==> config.mk <==
export PLATFORM = ihp-sg13g2
export DESIGN_NAME = mux16_select
export DESIGN_NICKNAME = d
export VERILOG_FILES = /design/src/rtl/mux16_select_pkg.sv /design/src/rtl/mux16_select_mux4_lane.sv /design/src/rtl/mux16_select.sv
export SDC_FILE = /design/constraint.sdc
export NUM_CORES = 1
export LEC_CHECK = 0
export ABC_AREA = 1
export CORE_AREA = 18 18 81 84
export CTS_CLUSTER_SIZE = 8
export DETAILED_ROUTE_END_ITERATION = 6
export DIE_AREA = 0 0 99 102
export DONT_BUFFER_PORTS = 1
export PLACE_DENSITY = 0.3
export RECOVER_POWER = 25
export SYNTH_ARGS = -nofsm -noshare
export SYNTH_HDL_FRONTEND = slang
export SYNTH_SLANG_ARGS = --single-unit
export TNS_END_PERCENT = 1
==> constraint.sdc <==
create_clock -name clk -period 0.8 [get_ports clk]
set_input_delay 0.04 -clock clk [delete_from_list [all_inputs] [get_ports clk]]
set_output_delay 0.04 -clock clk [all_outputs]
set_load 0.02 [all_outputs]
==> src/rtl/mux16_select_pkg.sv <==
// Shared constants for the 16-to-1 registered selector and its 4-to-1 building block.
package mux16_select_pkg;
    localparam int unsigned NUM_LANES = 16;
    localparam int unsigned SEL_W     = 4;
    localparam int unsigned LVL_FANIN = 4;
endpackage

==> src/rtl/mux16_select_mux4_lane.sv <==
// Combinational 4-to-1 lane selector. It is the building block for both levels of the selector tree.
module mux4_lane
    import mux16_select_pkg::*;
#(
    parameter int unsigned DATA_W = 1
) (
    input  logic [LVL_FANIN*DATA_W-1:0] lanes_i,
    input  logic [1:0]                  sel_i,
    output logic [DATA_W-1:0]           out_o
);

    always_comb begin
        out_o = '0;
        case (sel_i)
            2'd0:    out_o = lanes_i[0*DATA_W +: DATA_W];
            2'd1:    out_o = lanes_i[1*DATA_W +: DATA_W];
            2'd2:    out_o = lanes_i[2*DATA_W +: DATA_W];
            default: out_o = lanes_i[3*DATA_W +: DATA_W];
        endcase
    end

endmodule

==> src/rtl/mux16_select.sv <==
// Registered 16-to-1 selector. It is built as a two-level tree of 4-to-1 stages.
// PIPE=1 adds a register between the two levels.
module mux16_select
    import mux16_select_pkg::*;
#(
    parameter int unsigned DATA_W = 1,
    parameter int unsigned PIPE   = 0
) (
    input  logic                        clk,
    input  logic                        rst,
    input  logic                        in_valid,
    input  logic [NUM_LANES*DATA_W-1:0] in,
    input  logic [SEL_W-1:0]            sel,
    output logic                        out_valid,
    output logic [DATA_W-1:0]           out
);

    localparam int unsigned GRP_W = LVL_FANIN * DATA_W;

    logic [LVL_FANIN*DATA_W-1:0] t_flat;
    logic [LVL_FANIN*DATA_W-1:0] stg_t;
    logic [1:0]                  stg_sel;
    logic                        stg_vld;
    logic [DATA_W-1:0]           lvl2;

    logic [DATA_W-1:0] out_q, out_d;
    logic              out_valid_q, out_valid_d;

    genvar g;
    generate
        for (g = 0; g < LVL_FANIN; g++) begin : g_l1
            mux4_lane #(.DATA_W(DATA_W)) u_l1 (
                .lanes_i (in[g*GRP_W +: GRP_W]),
                .sel_i   (sel[1:0]),
                .out_o   (t_flat[g*DATA_W +: DATA_W])
            );
        end

        if (PIPE != 0) begin : g_pipe
            logic [LVL_FANIN*DATA_W-1:0] t_q;
            logic [1:0]                  sel_hi_q;
            logic                        vld_q;

            always_ff @(posedge clk or posedge rst) begin
                if (rst) begin
                    t_q      <= '0;
                    sel_hi_q <= '0;
                    vld_q    <= 1'b0;
                end else begin
                    t_q      <= t_flat;
                    sel_hi_q <= sel[3:2];
                    vld_q    <= in_valid;
                end
            end

            assign stg_t   = t_q;
            assign stg_sel = sel_hi_q;
            assign stg_vld = vld_q;
        end else begin : g_flat
            assign stg_t   = t_flat;
            assign stg_sel = sel[3:2];
            assign stg_vld = in_valid;
        end
    endgenerate

    mux4_lane #(.DATA_W(DATA_W)) u_l2 (
        .lanes_i (stg_t),
        .sel_i   (stg_sel),
        .out_o   (lvl2)
    );

    // When no valid selection is in flight, the output holds its last value.
    always_comb begin
        out_d       = out_q;
        out_valid_d = stg_vld;
        if (stg_vld) begin
            out_d = lvl2;
        end
    end

    always_ff @(posedge clk or posedge rst) begin
        if (rst) begin
            out_q       <= '0;
            out_valid_q <= 1'b0;
        end else begin
            out_q       <= out_d;
            out_valid_q <= out_valid_d;
        end
    end

    assign out       = out_q;
    assign out_valid = out_valid_q;

endmodule

Word-level counts from Yosys, hierarchy flattened:

Index checks and enable logic that the tools add are counted.

* bits in registers: 2
* bits in latches: 0
* bits in writable memories: 0
* bits in read-only memories: 0
* bits of input ports: 23
* output and inout bits: 2
* logic and storage cells: 13
* memories kept: 0

* add/subtract/negate cells: 0
* $mul: 0
* divide/modulo/power cells: 0
* magnitude comparators: 0
* equality and inequality tests: 4
* shift operators: 0
* muxes and demuxes: 5
* bitwise logic cells: 0
* reductions and logical operators: 2

Operator list (number)
* $pmux W1 S3: 5
* $eq A2 B1 Y1 const B: 2
* $eq A2 B2 Y1 const B: 2
* $logic_not A2 Y1: 2

Longest topological paths before layout:

* depth in word-level cells: 3
* mapped depth: 10
* depth with buffers taken out: 9

By module:

Synthesis repeated with hierarchy kept, for this count alone.

* cells, all modules: 57
* area, all modules: 569.7 µm²

Modules (own cells, without submodules)
* mux4_lane: times used 5, cells an instance 10, area each 85.3 µm², seq. area each 0.0 µm²
* mux16_select: times used 1, cells an instance 7, area each 143.3 µm², seq. area each 98.0 µm²

Worst setup path before layout:

No wires, ideal clock.

* path kind: input -> register
* start point: in sel[0]
* end point: reg out_q (netlist: out)
* library setup time: 117 ps
* arrival: 506 ps
* required time: 683 ps
* setup slack: 177 ps
* stages on the path: 9
* buffers on the path: 1
* cells stage by stage: buf_16 -> nor2_2 -> nand2_1 -> and2_1 -> nand2_1 -> nand3_1 -> nand2_1 -> nand2_1 -> nand2_1

* cells in the longest elaborated chain, start to end: 3
* elaborated cells on any way between the ends: 8
* those cells by class: eq/ne (2); mux (5); reduce/logical (1)

Ends and longest elaborated chain
* from (decl): line mux16_select.sv:13 `input logic [SEL_W-1:0] sel,`
* $eq A2 B2 Y1, or another cell as far along: line mux16_select_mux4_lane.sv:14 `case (sel_i)`
* $pmux W1 S3: line mux16_select_mux4_lane.sv:14
* $pmux W1 S3 *: line mux16_select_mux4_lane.sv:14
* to (signal assigned): line mux16_select.sv:86 `out_q <= out_d;`
* to (decl): line mux16_select.sv:26 `logic [DATA_W-1:0] out_q, out_d;`

Mark *: on every way between the ends. The rest lies on a longest branch, timed or not.
A chain may end at the register's enable or synchronous reset.

Worst setup path in the final report:

Same ends and word-level chain as after synthesis.

==> results_dict.tcl <==
set metrics [dict create \
    status "completed" \
    tritoncts "done" \
    seq_area_frac_synth_pct 18.0 \
    core_um2 4010 \
    post-route-period-util_pct 62.4 \
    skew_ns 0 \
    max_cap_violations 0 \
    numPortBuffers 0 \
    finalMaxSlewViolations 0 \
    period_needed_ns 0.499 \
    place_inst 46 \
    taps 0 \
    tns_ns 0 \
    grt_pass1_vias 289 \
    clk_latency_ns 0.13 \
    final_antenna_net_count 0 \
    rsz0062_at_grt "no" \
    synthesis.nets 71 \
    critPathKind "in -> reg" \
    fin_area_um2 497 \
    leakage_uw 0.218 \
    cts-root-buf "buf_2" \
    cp.arrival_ns 0.51 \
    cp_top_family "simple AND/OR/NAND/NOR gates" \
    layout-area-overhead-vs-synth_pct -8.67 \
    final_cells 50 \
    slowest_delay_ns 0.09 \
    gr-usage-metal2_pct 5.36 \
    syn_area_per_cell_um2 11.3 \
    clkSlewWorstSetupHoldPaths_ns 0.02 \
    die_x_um 99 \
    worstPathRequired_ns 0.81 \
    cp_slowest_cell "nor2_2" \
    gp_congestion 0.486 \
    num_rows 17 \
    antenna_found_initial 0 \
    yosysTopAreaCellShare_pct 20.0 \
    power.total_uw 311 \
    ys_warn_count 1 \
    synthTopCellsByArea "nand2_1, nand3_1, dfrbpq_1" \
    fmax_ghz 2.00 \
    routedWlPerCell_um 30.0 \
    htree_levels 1 \
    critPathBufInv 0 \
    powerDensity_nw_per_um2 625 \
    hold_viol_final 0 \
    io_pins 25 \
    synth_common_cells "nand2_1, nand3_1, inv_1, nor2b_1, and2_1" \
    drv_fanout 0 \
    setup_viol 0 \
    grt-busiest-layer "Metal2" \
    maxSlewHeadroom_pct 94.8 \
    fp.dieArea_um2 10100 \
    ys.flop_type "dfrbpq_1" \
    use_metal4_pct 0 \
    synthMostInstantiatedCell "nand2_1" \
    cpMostUsedCell "nand2_1" \
    cts_buffers 3 \
    startpoint_type "input pin" \
    fin_nets 75 \
    syn_area_um2 544 \
    ys_types 12 \
    grt-ovfl-total 0 \
    drc 0 \
    via_count 265 \
    multiInputGateArea_um2 319 \
    grt_use_metal3_pct 3.49 \
    num_antenna_cells 0 \
    yosysTopAreaCell "nand2_1" \
    worst_pin_slew_ns 0.130 \
    regArea_um2 98.0 \
    ys_ff_latch 2 \
    syn-instance-count 48 \
    clock_sinks 2 \
    crit_chain "nor2_2 > nand2_1 > and2_1 > nand2_1 > nand3_1 > nand2_1 > nand2_1 > nand2_1" \
    hp-class "in -> reg" \
    drtPass1Iterations 3 \
    initial_core_util_pct 13.6 \
    grtUsageTotal_pct 2.17 \
    worst_setup_path_end_kind "flop" \
    grt_max_degree 10 \
    drt_first_iter_violations 21 \
    n_fill_cell 315 \
    routed_wl_mm 1.50 \
    holdWs_ns 0.0144 \
    die_h_um 102 \
    path_max_fanout 9 \
    cts_max_path_buffers 2 \
    grt_pass1_wl_mm 2.18 \
    place_area_um2 454 \
    ir_drop_mv 0.902 \
    via_per_inst 5.30 \
    layout-drive-gt1-share_pct 12.0 \
    post_cts_resized 0 \
]
==> area by class of cell <==
class	instances	area share, %
Multi-Input combinational cell	38	64.2
Timing Repair Buffer	1	3.28
Clock buffer	3	5.47
Sequential cell	2	19.7
Inverter	6	7.30
==> placed cells by master, fill, tap and decap left out <==
| cell | count |
|---|---|
| nand2_1 | 15 |
| nor2_1 | 1 |
| nor2_2 | 1 |
| inv_2 | 2 |
| dlygate4sd3_1 | 1 |
| dfrbpq_1 | 2 |
| inv_1 | 4 |
| and2_1 | 3 |
| buf_2 | 3 |
| nand3_1 | 12 |
| a22oi_1 | 1 |
| nor2b_1 | 4 |
| nand2b_1 | 1 |
==> cells by family (layout without fill, tap and decap cells) <==
family	after synthesis	in the layout	synth area share, %
AND/OR/NAND/NOR	37	37	56.7
buffers and inverters	8	10	23.3
flip-flops	2	2	18.0
AO/OA/AOI/OAI	1	1	1.99
==> metal layers <==
layer | routed length, µm | vias to the layer above
Metal5 | 0 | -
Metal4 | 0 | 0
Metal3 | 684 | 0
Metal2 | 817 | 107
Metal1 | - | 158
==> where the power goes <==
group / internal (µW) / switching, µW
Combinational: 26.1 / 24.2
Clock: 72.6 / 34.0
Sequential: 144 / 9.49
==> worst reg2reg max path: stages (launching register included) <==
cell and delay [ns]:
dfrbpq_1 0.24, nand2b_1 0.08, nand2_1 0.04
==> metrics by stage <==
stage	setup slack (ns)	util, %
6_report	0.301	12.4
2_1_floorplan	0.177	-
4_1_cts	0.289	12.4
3_3_place_gp	0.167	11.3
3_5_place_dp	0.162	11.3
5_1_grt	0.221	12.4
==> final timing paths <==
check                          from        end  slack [ns]  cells after the start
setup / recovery             sel[0]        out        0.30                      8
hold / removal             in_valid        out        0.01                      2
setup reg to reg                out        out        0.32                      2
hold reg to reg                 out        out        0.37                      2
max in group asynchronous       rst        out        0.71                      1
min in group asynchronous       rst  out_valid        0.07                      1
==> state kept, by name, indices dropped and copies added, names as in the netlist <==
register	count
out_valid	1
out	1
==> timing repair <==
action,CTS,global route
endpoints found under the hold margin,1,0
setup buffers,0,0
hold buffers,1,0
Note: power is estimated with default switching activity, not from simulation.
